==> config.mk <==
export PLATFORM = asap7
export DESIGN_NAME = load_store_unit
export DESIGN_NICKNAME = d
export VERILOG_FILES = /design/src/rtl/lsu_pkg.sv /design/src/rtl/load_extend.sv /design/src/rtl/load_store_unit.sv
export SDC_FILE = /design/constraint.sdc
export NUM_CORES = 1
export LEC_CHECK = 0
export BUFFER_PORTS_ARGS = -buffer_cell BUFx2_ASAP7_75t_R
export CORE_MARGIN = 1.2
export CORE_UTILIZATION = 35
export CORNER = TC
export CTS_CLUSTER_DIAMETER = 25
export DETAILED_ROUTE_END_ITERATION = 6
export MAX_ROUTING_LAYER = M5
export SYNTH_ARGS = -nofsm -noshare
export SYNTH_HDL_FRONTEND = slang
export SYNTH_HIERARCHICAL = 1
export SYNTH_MINIMUM_KEEP_SIZE = 0
export SYNTH_SLANG_ARGS = --single-unit
export TNS_END_PERCENT = 5
==> constraint.sdc <==
# times in ps, capacitances in fF
create_clock -name clk -period 310 [get_ports clk]
set_input_delay 62 -clock clk [delete_from_list [all_inputs] [get_ports clk]]
set_output_delay 62 -clock clk [all_outputs]
set_load 1 [all_outputs]
==> src/rtl/lsu_pkg.sv <==
// Shared constants and helpers for the load/store unit: funct3 codes, FSM
// state encoding and access-size decode.
package lsu_pkg;

  localparam logic [2:0] F3_B  = 3'b000;
  localparam logic [2:0] F3_H  = 3'b001;
  localparam logic [2:0] F3_W  = 3'b010;
  localparam logic [2:0] F3_BU = 3'b100;
  localparam logic [2:0] F3_HU = 3'b101;

  // funct3[1:0] size codes
  localparam logic [1:0] SZ_B = 2'b00;
  localparam logic [1:0] SZ_H = 2'b01;
  localparam logic [1:0] SZ_W = 2'b10;

  localparam logic [1:0] ST_IDLE = 2'd0;
  localparam logic [1:0] ST_ACC1 = 2'd1;
  localparam logic [1:0] ST_ACC2 = 2'd2;
  localparam logic [1:0] ST_RESP = 2'd3;

  typedef enum logic [1:0] {
    IDLE = ST_IDLE,
    ACC1 = ST_ACC1,
    ACC2 = ST_ACC2,
    RESP = ST_RESP
  } state_t;

  function automatic logic [3:0] size_mask(input logic [1:0] size);
    case (size)
      SZ_B:    return 4'b0001;
      SZ_H:    return 4'b0011;
      default: return 4'b1111;
    endcase
  endfunction

  function automatic logic [2:0] size_bytes(input logic [1:0] size);
    case (size)
      SZ_B:    return 3'd1;
      SZ_H:    return 3'd2;
      default: return 3'd4;
    endcase
  endfunction

endpackage

==> src/rtl/load_extend.sv <==
// Truncates a merged load word to the access size and sign/zero-extends it.
module load_extend
  import lsu_pkg::*;
(
  input  logic [31:0] merged,
  input  logic [1:0]  size,
  input  logic        is_unsigned,
  output logic [31:0] result
);

  logic sign_b;
  logic sign_h;

  assign sign_b = ~is_unsigned & merged[7];
  assign sign_h = ~is_unsigned & merged[15];

  always_comb begin
    result = merged;
    case (size)
      SZ_B:    result = {{24{sign_b}}, merged[7:0]};
      SZ_H:    result = {{16{sign_h}}, merged[15:0]};
      default: result = merged;
    endcase
  end

endmodule

==> src/rtl/load_store_unit.sv <==
// Load/store unit between execute and RAM port 1: splits word-crossing
// accesses into two RAM cycles, merges/extends load data, flags faults.
module load_store_unit
  import lsu_pkg::*;
#(
  parameter int SIZE_WORDS = 2**12,
  parameter int ADDR_WIDTH = $clog2(4*SIZE_WORDS)
) (
  input  logic                  clk,
  input  logic                  rst,
  input  logic                  req_valid,
  output logic                  req_ready,
  input  logic                  req_write,
  input  logic [2:0]            req_funct3,
  input  logic [31:0]           req_addr,
  input  logic [31:0]           req_wdata,
  output logic                  resp_valid,
  output logic [31:0]           resp_rdata,
  output logic                  resp_fault,
  output logic [ADDR_WIDTH-1:0] mem_addr,
  output logic [31:0]           mem_wdata,
  output logic [3:0]            mem_wenable,
  input  logic [31:0]           mem_rdata
);

  localparam logic [32:0] ADDR_LIMIT = 33'(4*SIZE_WORDS);

  state_t                  state_reg, state_next;
  logic                    write_reg;
  logic [1:0]              size_reg;
  logic                    unsigned_reg;
  logic [ADDR_WIDTH-1:0]   addr_reg;
  logic [31:0]             wdata_reg;
  logic                    fault_reg;
  logic                    cross_reg;
  logic [31:0]             data_reg;

  // Request decode, evaluated in IDLE and latched on accept
  logic [2:0]  req_bytes;
  logic [32:0] req_last_byte;
  logic        req_fault;
  logic        req_cross;

  assign req_bytes     = size_bytes(req_funct3[1:0]);
  assign req_last_byte = {1'b0, req_addr} + 33'(req_bytes) - 33'd1;
  assign req_fault     = (req_funct3 inside {3'b011, 3'b110, 3'b111})
                       | (req_write & req_funct3[2])
                       | (|(req_addr >> ADDR_WIDTH))
                       | (req_last_byte >= ADDR_LIMIT);
  assign req_cross     = ({1'b0, req_addr[1:0]} + req_bytes) > 3'd4;

  // n = bytes available in the first word from the offset onwards
  logic [2:0]            lane_n;
  logic [3:0]            lane_mask;
  logic [31:0]           lane_mask32;
  logic [5:0]            lane_shift;
  logic [ADDR_WIDTH-3:0] word_next;
  logic [31:0]           ext_data;
  logic [3:0]            wenable_comb;

  assign lane_n     = 3'd4 - {1'b0, addr_reg[1:0]};
  assign lane_mask  = 4'((5'd1 << lane_n) - 5'd1);
  assign lane_shift = {lane_n, 3'b000};
  assign word_next  = addr_reg[ADDR_WIDTH-1:2] + (ADDR_WIDTH-2)'(1);

  generate
    for (genvar gi = 0; gi < 4; gi++) begin : g_lane_mask
      assign lane_mask32[8*gi +: 8] = {8{lane_mask[gi]}};
    end
  endgenerate

  load_extend u_load_extend (
    .merged      (data_reg),
    .size        (size_reg),
    .is_unsigned (unsigned_reg),
    .result      (ext_data)
  );

  always_ff @(posedge clk) begin
    if (rst) begin
      state_reg    <= IDLE;
      write_reg    <= 1'b0;
      size_reg     <= 2'b00;
      unsigned_reg <= 1'b0;
      addr_reg     <= '0;
      wdata_reg    <= '0;
      fault_reg    <= 1'b0;
      cross_reg    <= 1'b0;
      data_reg     <= '0;
    end else begin
      state_reg <= state_next;
      case (state_reg)
        IDLE: begin
          if (req_valid) begin
            write_reg    <= req_write;
            size_reg     <= req_funct3[1:0];
            unsigned_reg <= req_funct3[2];
            addr_reg     <= req_addr[ADDR_WIDTH-1:0];
            wdata_reg    <= req_wdata;
            fault_reg    <= req_fault;
            cross_reg    <= req_cross & ~req_fault;
            data_reg     <= '0;
          end
        end
        ACC1:    data_reg <= mem_rdata & lane_mask32;
        ACC2:    data_reg <= data_reg | (mem_rdata << lane_shift);
        default: ;
      endcase
    end
  end

  always_comb begin
    state_next   = state_reg;
    req_ready    = 1'b0;
    resp_valid   = 1'b0;
    resp_rdata   = '0;
    resp_fault   = 1'b0;
    mem_addr     = '0;
    mem_wdata    = '0;
    wenable_comb = 4'b0000;
    case (state_reg)
      IDLE: begin
        req_ready = 1'b1;
        if (req_valid) state_next = ACC1;
      end
      ACC1: begin
        mem_addr  = addr_reg;
        mem_wdata = wdata_reg;
        if (write_reg && !fault_reg) wenable_comb = size_mask(size_reg) & lane_mask;
        state_next = cross_reg ? ACC2 : RESP;
      end
      ACC2: begin
        mem_addr  = {word_next, 2'b00};
        mem_wdata = wdata_reg >> lane_shift;
        if (write_reg) wenable_comb = size_mask(size_reg) >> lane_n;
        state_next = RESP;
      end
      RESP: begin
        resp_valid = 1'b1;
        resp_fault = fault_reg;
        resp_rdata = (fault_reg || write_reg) ? 32'h0 : ext_data;
        state_next = IDLE;
      end
      default: state_next = IDLE;
    endcase
  end

  // Reset must block a write even when it lands mid-access
  assign mem_wenable = wenable_comb & {4{~rst}};

endmodule

==> results_dict.tcl, run 1 <==
set metrics [dict create \
    whs_path_depth 2 \
    synth_seq_area_share_pct 31.73 \
    route.detailed.drc 0 \
    min_from "req_wdata[25]" \
    multi_input_area_um2 46.13 \
    leakagePower_nw 98.46 \
    die_h_um 17.43 \
    grt_max_degree 72 \
    ioPinCount 188 \
    core_area_um2 222.1 \
    synth-simple-area-share_pct 24.28 \
    path_cells "OR3x1 -> OR5x1 -> OR4x1 -> XOR2x2 -> AND2x4 -> BUFx6f" \
    cts_buffers 9 \
    grt_pass1_vias 6489 \
    dr.max_layer_used "M5" \
    reg2reg_to "wdata_reg[12]$_SDFFE_PP0P_" \
    synth-async-reset-ratio_pct 0 \
    irDropWorstVdd_uv 2735 \
    die-area_um2 303.7 \
    num-nets-final 952 \
    power_density_mw_per_mm2 9399 \
    fin_setup_tns_ps -3513 \
    wl_per_cell_um 2.360 \
    yosys.area_share.adder_pct 0 \
    min_path_type "primary input to flip-flop" \
    reg2reg_from "state_reg[1]$_SDFFE_PP0P_" \
    yosysUniqueCellTypes 35 \
    rsz0062_at_grt "yes" \
    grt_pass1_wl_um 3401 \
    whs_endpoint "wdata_reg[25]$_SDFFE_PP0P_" \
    ys_warn_count 33 \
    startpoint_type "flip-flop" \
    syn-num-nets 757 \
    cp_slowest_stage_delay_ps 57 \
    dp_hpwl_um 1743 \
    arrival_ps 337 \
    clock_latency_ps 65 \
    hold_buffers 0 \
    numPortBuffers 187 \
    layout_min_cycle_time_ps 398.7 \
    m4_length_um 282 \
    grt_overflow_total 0 \
    syn_avg_cell_area_um2 0.1208 \
    root_buffer "BUFx4" \
    cp_max_fo 4 \
    post-route-period-util_pct 128.6 \
    clk_path_buf_depth 2 \
    vias_per_cell 7.194 \
    outcome "finished with violations" \
    numClockSinks 86 \
    drt_iter0_markers 244 \
    hold_violations 0 \
    finalNonFillerCells 964 \
    wl_m2_um 937 \
    cap_violations 0 \
    clk_pin_slew_ps 30 \
    ff_latch_area_um2 25.08 \
    placementRows 55 \
    synth_comb_area_leader "compound AO/OA/AOI/OAI gates" \
    antenna_cells 0 \
    slowest_stage "DFFHQNx1" \
    synthXorXnorAreaFrac_pct 1.218 \
    critPathRequiredTime_ps 248 \
    drive_above_1_share_pct 55.39 \
    worst_slack_ps -88.69 \
    ff2ff_path_depth 7 \
    wirelength_um 2275 \
    worstSetupPathType "flip-flop to output port" \
    violations "negative setup slack" \
    crit_family "simple AND/OR/NAND/NOR gates" \
    max_freq_mhz 2508 \
    synth-seq-cells 86 \
    finalSetupViolations 82 \
    synth-compound-area-share_pct 32.36 \
    place_inst 941 \
    drtPass1Iterations 4 \
    htree_levels 3 \
    initial_utilization_pct 35.58 \
    syn-cell-area_um2 79.02 \
    track_usage_pct 11.52 \
    fin_skew_ps 3.713 \
    fillers 1248 \
    area_growth_pct 27.75 \
    antenna_left 0 \
    cts_tree "done" \
    dr_wl_m3_um 984 \
    vias 6935 \
    rrSetupSlack_ps 34 \
    routabilityCongestion 0.6039 \
    die_w_um 17.43 \
    worst-path-buf-inv 1 \
    slew-limit-headroom_pct 71.95 \
    worstMarginPinSlew_ps 89.75 \
    synth_flop_cell "DFFHQNx1" \
    end_kind "output port" \
    syn-instance-count 654 \
    maxSlewViolCount 0 \
]
## cells by family after synthesis
group / after synthesis
buf+inv: 144
simple gates: 213
flops: 86
compound gates: 205
xor+xnor: 6
## cell type report
cell class                 instances  area share [%]
multi-input combinational        424           45.70
tap                              110           3.177
clock buffer                      12           1.849
sequential                        86           24.84
timing repair buffer             242           20.05
clock inverter                     4          0.5777
inverter                          86           3.813
## cell usage in the layout, fill, tap and decap left out, types with 10 or more instances in the layout
| master | instances |
|---|---|
| AND3x1 | 13 |
| BUFx2 | 157 |
| AO21x1 | 29 |
| OA211x2 | 61 |
| INVx1 | 81 |
| NAND2x1 | 60 |
| OA21x2 | 15 |
| AO22x2 | 10 |
| NOR2x1 | 26 |
| DFFHQNx1 | 86 |
| AO32x1 | 18 |
| OR3x1 | 14 |
| BUFx3 | 68 |
| OAI22x1 | 16 |
| AND2x2 | 62 |
| OR2x2 | 13 |
| BUFx6f | 15 |
| OA222x2 | 25 |
## cells in the mapped netlist (2+ instances only)
master	n	area, um2
AND2x2	64	5.599
AND3x1	13	1.137
AND5x1	3	0.3499
AO21x1	29	2.537
AO221x1	8	1.166
AO22x1	6	0.7873
AO22x2	10	1.458
AO32x1	18	2.100
BUFx2	50	3.645
BUFx3	6	0.5249
BUFx6f	2	0.2916
DFFHQNx1	86	25.08
INVx1	86	3.762
NAND2x1	62	5.424
NOR2x1	26	2.274
OA211x2	61	7.115
OA21x2	15	1.531
OA222x2	25	4.374
OA22x2	6	0.8748
OAI21x1	8	0.9331
OAI22x1	16	2.333
OR2x2	15	1.312
OR3x1	14	1.225
OR4x1	6	0.6124
OR5x1	5	0.5832
XNOR2x2	2	0.3208
XOR2x2	4	0.6415
## worst max path at each step
stage | start | endpoint | slack, ps | cells past startpoint
3_3_place_gp | addr_reg[4]$_SDFFE_PP0P_ | mem_addr[12] | -19 | 6
5_1_grt | addr_reg[3]$_SDFFE_PP0P_ | mem_addr[12] | -99 | 6
4_1_cts | addr_reg[4]$_SDFFE_PP0P_ | mem_addr[12] | -91 | 6
3_5_place_dp | addr_reg[4]$_SDFFE_PP0P_ | mem_addr[12] | -21 | 6
6_report | addr_reg[2]$_SDFFE_PP0P_ | mem_addr[12] | -89 | 6
2_1_floorplan | addr_reg[3]$_SDFFE_PP0P_ | mem_addr[12] | -35 | 5
## through the flow
stage                     power (mW)  utilization [%]  hold slack (ps)  area, um2  setup slack, ps
final                         0.9489            45.45            22.69      101.0           -88.69
after CTS                     0.9522            45.26            19.91      100.5           -91.34
after floorplan               0.6182                -            61.97      79.02           -34.94
after global routing          0.9774            45.45            18.05      101.0           -99.44
after global placement        0.6952            43.20            64.99      95.97           -19.34
after detailed placement      0.6958            43.20            65.17      95.97           -21.16
## power by group
group	internal (mW)	switching, mW	leakage (nW)	total (mW)
clock	0.127	0.126	3.02	0.253
sequential	0.369	0.0279	19.3	0.397
combinational	0.156	0.143	76.1	0.300
total	0.652	0.297	98.5	0.949
## what timing repair did
action | 4_1_cts | 5_1_grt
setup buffers | 6 | 1
endpoints found under the setup margin | 82 | 83
pin swaps | 10 | 3
resized for setup | 56 | 9
## layer usage
| layer | vias up | global-route usage, % |
|---|---|---|
| M3 | 484 | 15.74 |
| M1 | 2712 | - |
| M4 | 75 | 4.253 |
| M7 | - | - |
| M6 | 0 | - |
| M5 | 0 | 2.138 |
| M2 | 3664 | 21.41 |
Note: power is estimated with default switching activity, not from simulation.
==> run 2: changes to the inputs <==
==> constraint.sdc (replaced) <==
# times in ps, capacitances in fF
create_clock -name clk -period 370 [get_ports clk]
set_input_delay 74 -clock clk [delete_from_list [all_inputs] [get_ports clk]]
set_output_delay 74 -clock clk [all_outputs]
set_load 1 [all_outputs]
==> results_dict.tcl, run 2 (same netlist as run 1, synthesis figures left out) <==
set metrics [dict create \
    cap_violations 0 \
    cts_tree "done" \
    root_buffer "BUFx4" \
    layout_min_cycle_time_ps 409.1 \
    antenna_left 0 \
    vias_per_cell 7.282 \
    violations "negative setup slack" \
    dp_hpwl_um 1718 \
    irDropWorstVdd_uv 2299 \
    outcome "finished with violations" \
    numPortBuffers 187 \
    area_growth_pct 23.58 \
    place_inst 919 \
    finalSetupViolations 49 \
    startpoint_type "flip-flop" \
    die_w_um 17.43 \
    worstSetupPathType "flip-flop to output port" \
    max_freq_mhz 2444 \
    track_usage_pct 11.39 \
    fin_skew_ps 4.300 \
    ioPinCount 188 \
    final_common_cell "BUFx2" \
    grt_overflow_total 0 \
    critPathRequiredTime_ps 296 \
    antenna_cells 0 \
    placementRows 55 \
    dpl_cell_area_um2 93.87 \
    leakagePower_nw 91.85 \
    grt_pass1_vias 6263 \
    grt_pass1_wl_um 3345 \
    hold_violations 0 \
    routabilityCongestion 0.6111 \
    die_h_um 17.43 \
    drtPass1Iterations 4 \
    most-common-layout-cells "BUFx2 (178), DFFHQNx1 (86), INVx1 (83)" \
    slew-limit-headroom_pct 63.32 \
    wl_per_cell_um 2.404 \
    rsz0062_at_grt "yes" \
    arrival_ps 335 \
    worstMarginPinSlew_ps 117.4 \
    post-route-period-util_pct 110.6 \
    clk_path_buf_depth 2 \
    num-nets-final 928 \
    clk_pin_slew_ps 31 \
    worst_slack_ps -39.10 \
    end_kind "output port" \
    hold_buffers 0 \
    drive_above_1_share_pct 53.86 \
    cp_max_fo 4 \
    core_area_um2 222.1 \
    drt_iter0_markers 221 \
    initial_utilization_pct 35.58 \
    wirelength_um 2260 \
    maxSlewViolCount 0 \
    power_density_mw_per_mm2 8252 \
    min_path_type "primary input to flip-flop" \
    numClockSinks 86 \
    htree_levels 3 \
    vias 6845 \
    cts_buffers 9 \
    clock_latency_ps 66 \
    finalNonFillerCells 940 \
    grt_max_degree 72 \
    fillers 1218 \
    final_cell_area_um2 97.66 \
    die-area_um2 303.7 \
    route.detailed.drc 0 \
    total_power_uw 805.8 \
]
-- run 2: path summary, 6_finish.rpt --
kind | slack [ps] | from | end | cells after the start
worst max register to register | 43 | state_reg[1]$_SDFFE_PP0P_ | data_reg[23]$_SDFFE_PP0P_ | 7
worst min register to register | 65 | cross_reg$_SDFFE_PP0P_ | cross_reg$_SDFFE_PP0P_ | 2
worst max-delay path | -39 | addr_reg[3]$_SDFFE_PP0P_ | mem_addr[12] | 6
worst min-delay path | 34 | req_wdata[24] | wdata_reg[24]$_SDFFE_PP0P_ | 2
-- run 2: what timing repair did --
action	in CTS	in global routing
hold endpoints to repair	0	0
gates resized for setup	21	4
setup buffers	4	1
endpoints found under the setup margin	64	62
pin swaps	10	2
-- run 2: critical path: stages (launching register included) --
cell      delay [ps]
DFFHQNx1          57
OR3x1             35
OR5x1             54
OR4x1             49
XOR2x2            40
AND2x4            19
BUFx6f            15
-- run 2: power by group --
| part | leakage (nW) | switching [mW] | internal [mW] |
|---|---|---|---|
| clock network | 3.72 | 0.106 | 0.134 |
| logic | 68.8 | 0.116 | 0.117 |
| registers | 19.3 | 0.0243 | 0.309 |
-- run 2: per-stage QoR --
step           setup slack, ps  utilization [%]  setup TNS, ps  hold WS (ps)
2_1_floorplan            11.43                -              0         61.97
3_3_place_gp             26.09            42.26              0         64.59
3_5_place_dp             26.06            42.26              0         63.70
6_report                -39.10            43.96         -571.6         34.02
4_1_cts                 -45.15            43.89         -732.5         32.22
5_1_grt                 -50.77            43.96          -1454         28.34
-- run 2: cell type report --
type	instances	area (um2)	area share, %
Tap cell	110	3.208	3.285
Multi-Input combinational cell	424	45.93	47.03
Clock buffer	13	2.347	2.404
Inverter	86	3.805	3.897
Timing Repair Buffer	218	17.00	17.41
Sequential cell	86	25.08	25.68
Clock inverter	3	0.2916	0.2986
-- run 2: metal layers --
| metal | track usage, % | up-vias | wire (um) |
|---|---|---|---|
| M1 | - | 2664 | - |
| M2 | 20.72 | 3650 | 916 |
| M3 | 15.71 | 456 | 985 |
| M4 | 4.472 | 75 | 294 |
| M5 | 2.178 | 0 | 64 |
| M6 | - | 0 | 0 |
| M7 | - | - | 0 |
==> run 3: changes to the inputs <==
--- a/config.mk
+++ b/config.mk
@@ -9,9 +9,10 @@
 export CORE_MARGIN = 1.2
 export CORE_UTILIZATION = 35
 export CORNER = TC
-export CTS_CLUSTER_DIAMETER = 25
+export CTS_CLUSTER_DIAMETER = 50
 export DETAILED_ROUTE_END_ITERATION = 6
 export MAX_ROUTING_LAYER = M5
+export PLACE_DENSITY = 0.64
 export SYNTH_ARGS = -nofsm -noshare
 export SYNTH_HDL_FRONTEND = slang
 export SYNTH_HIERARCHICAL = 1
==> results_dict.tcl, run 3 (same netlist as run 1, synthesis figures left out) <==
set metrics [dict create \
    fin_setup_tns_ps -1213 \
    most-common-layout-cells "BUFx2 (181), DFFHQNx1 (86), INVx1 (83)" \
    crit_family "simple AND/OR/NAND/NOR gates" \
    worstMarginPinSlew_ps 108.5 \
    vias 6843 \
    violations "negative setup slack" \
    place_inst 916 \
    num-nets-final 926 \
    p_comb_share_pct 28.8 \
    slew-limit-headroom_pct 66.10 \
    max_freq_mhz 2427 \
    maxSlewViolCount 0 \
    layout_min_cycle_time_ps 412.1 \
    drive_above_1_share_pct 53.86 \
    routabilityCongestion 0.6302 \
    multi_input_area_um2 45.99 \
    fin_skew_ps 3.886 \
    route.detailed.drc 0 \
    initial_utilization_pct 35.58 \
    startpoint_type "flip-flop" \
    grt_overflow_total 0 \
    wl_m2_um 918 \
    cp_slowest_stage_delay_ps 57 \
    finalNonFillerCells 938 \
    htree_levels 3 \
    vias_per_cell 7.295 \
    internal_power_uw 560.1 \
    clk_path_buf_depth 2 \
    clk_pin_slew_ps 30 \
    numClockSinks 86 \
    cts_buffers 9 \
    switchingPower_uw 248.0 \
    cts_tree "done" \
    drtPass1Iterations 5 \
    cp_max_fo 4 \
    rrSetupSlack_ps 58 \
    fin_util_pct 43.98 \
    die_h_um 17.43 \
    irDropWorstVdd_uv 2819 \
    worstSetupPathType "flip-flop to output port" \
    cap_violations 0 \
    switching_share_pct 30.69 \
    area_growth_pct 23.62 \
    clkPwrFrac_pct 29.9 \
    antenna_cells 0 \
    ioPinCount 188 \
    finalSetupViolations 50 \
    total_power_uw 808.1 \
    arrival_ps 338 \
    dr_wl_m3_um 991 \
    die_w_um 17.43 \
    grt_max_degree 75 \
    path_cells "OR3x1 -> OR5x1 -> OR4x1 -> XOR2x2 -> AND2x4 -> BUFx6f" \
    ff_latch_area_um2 25.08 \
    post-place-ws_ps 22.69 \
    m4_length_um 247 \
    worst_slack_ps -42.07 \
    track_usage_pct 11.42 \
    leakagePower_nw 91.82 \
    grt_pass1_wl_um 3359 \
    hold_buffers 0 \
    worst-path-buf-inv 1 \
    min_path_type "primary input to flip-flop" \
    antenna_left 0 \
    post-route-period-util_pct 111.4 \
    wirelength_um 2241 \
    grt_pass1_vias 6357 \
    placementRows 55 \
    clock_latency_ps 66 \
    numPortBuffers 187 \
    root_buffer "BUFx4" \
    critPathRequiredTime_ps 296 \
    final_common_cell "BUFx2" \
    die-area_um2 303.7 \
    dp_hpwl_um 1698 \
    rsz0062_at_grt "yes" \
    end_kind "output port" \
    power_density_mw_per_mm2 8273 \
    core_area_um2 222.1 \
    outcome "finished with violations" \
    power_frac_seq_pct 41.3 \
    fillers 1231 \
    drt_iter0_markers 218 \
    slowest_stage "DFFHQNx1" \
    wl_per_cell_um 2.389 \
    hold_violations 0 \
]
-- run 3: timing repair --
item / CTS / global route
resized for setup: 20 / 5
endpoints found under the setup margin: 65 / 73
setup buffers: 4 / 2
hold endpoints to repair: 0 / 0
pin swaps: 8 / 5
-- run 3: metal layers --
metal	up-vias	track usage, %	part of all wire, %
M7	-	-	0
M6	0	-	0
M5	0	2.752	3.7
M4	89	3.389	11
M3	450	16.06	44
M2	3644	20.90	41
M1	2660	-	-
-- run 3: final timing paths --
path	startpoint	to	cells after the start
setup reg to reg	state_reg[1]$_SDFFE_PP0P_	data_reg[27]$_SDFFE_PP0P_	6
hold reg to reg	cross_reg$_SDFFE_PP0P_	cross_reg$_SDFFE_PP0P_	2
setup / recovery	addr_reg[2]$_SDFFE_PP0P_	mem_addr[12]	6
hold / removal	req_wdata[19]	wdata_reg[19]$_SDFFE_PP0P_	2
-- run 3: through the flow --
| step | cell area [um2] | hold slack [ps] |
|---|---|---|
| after floorplan | 79.02 | 61.97 |
| after CTS | 97.38 | 32.18 |
| after global routing | 97.69 | 28.72 |
| after global placement | 93.78 | 64.66 |
| after detailed placement | 93.78 | 64.17 |
| final | 97.69 | 34.09 |
-- run 3: final cells by class --
type                       count  area share (%)
multi-input combinational    424           47.07
inverter                      86           3.910
sequential                    86           25.67
clock inverter                 3          0.2985
timing repair buffer         216           17.36
tap                          110           3.284
clock buffer                  13           2.403
-- run 3: power by group through the flow --
stage / logic, mW / clock network, mW / registers [mW]
floorplan: 0.177 / 0 / 0.341
global placement: 0.226 / 0 / 0.345
detailed placement: 0.226 / 0 / 0.345
CTS: 0.231 / 0.244 / 0.333
global route: 0.245 / 0.252 / 0.335
finish: 0.233 / 0.242 / 0.333
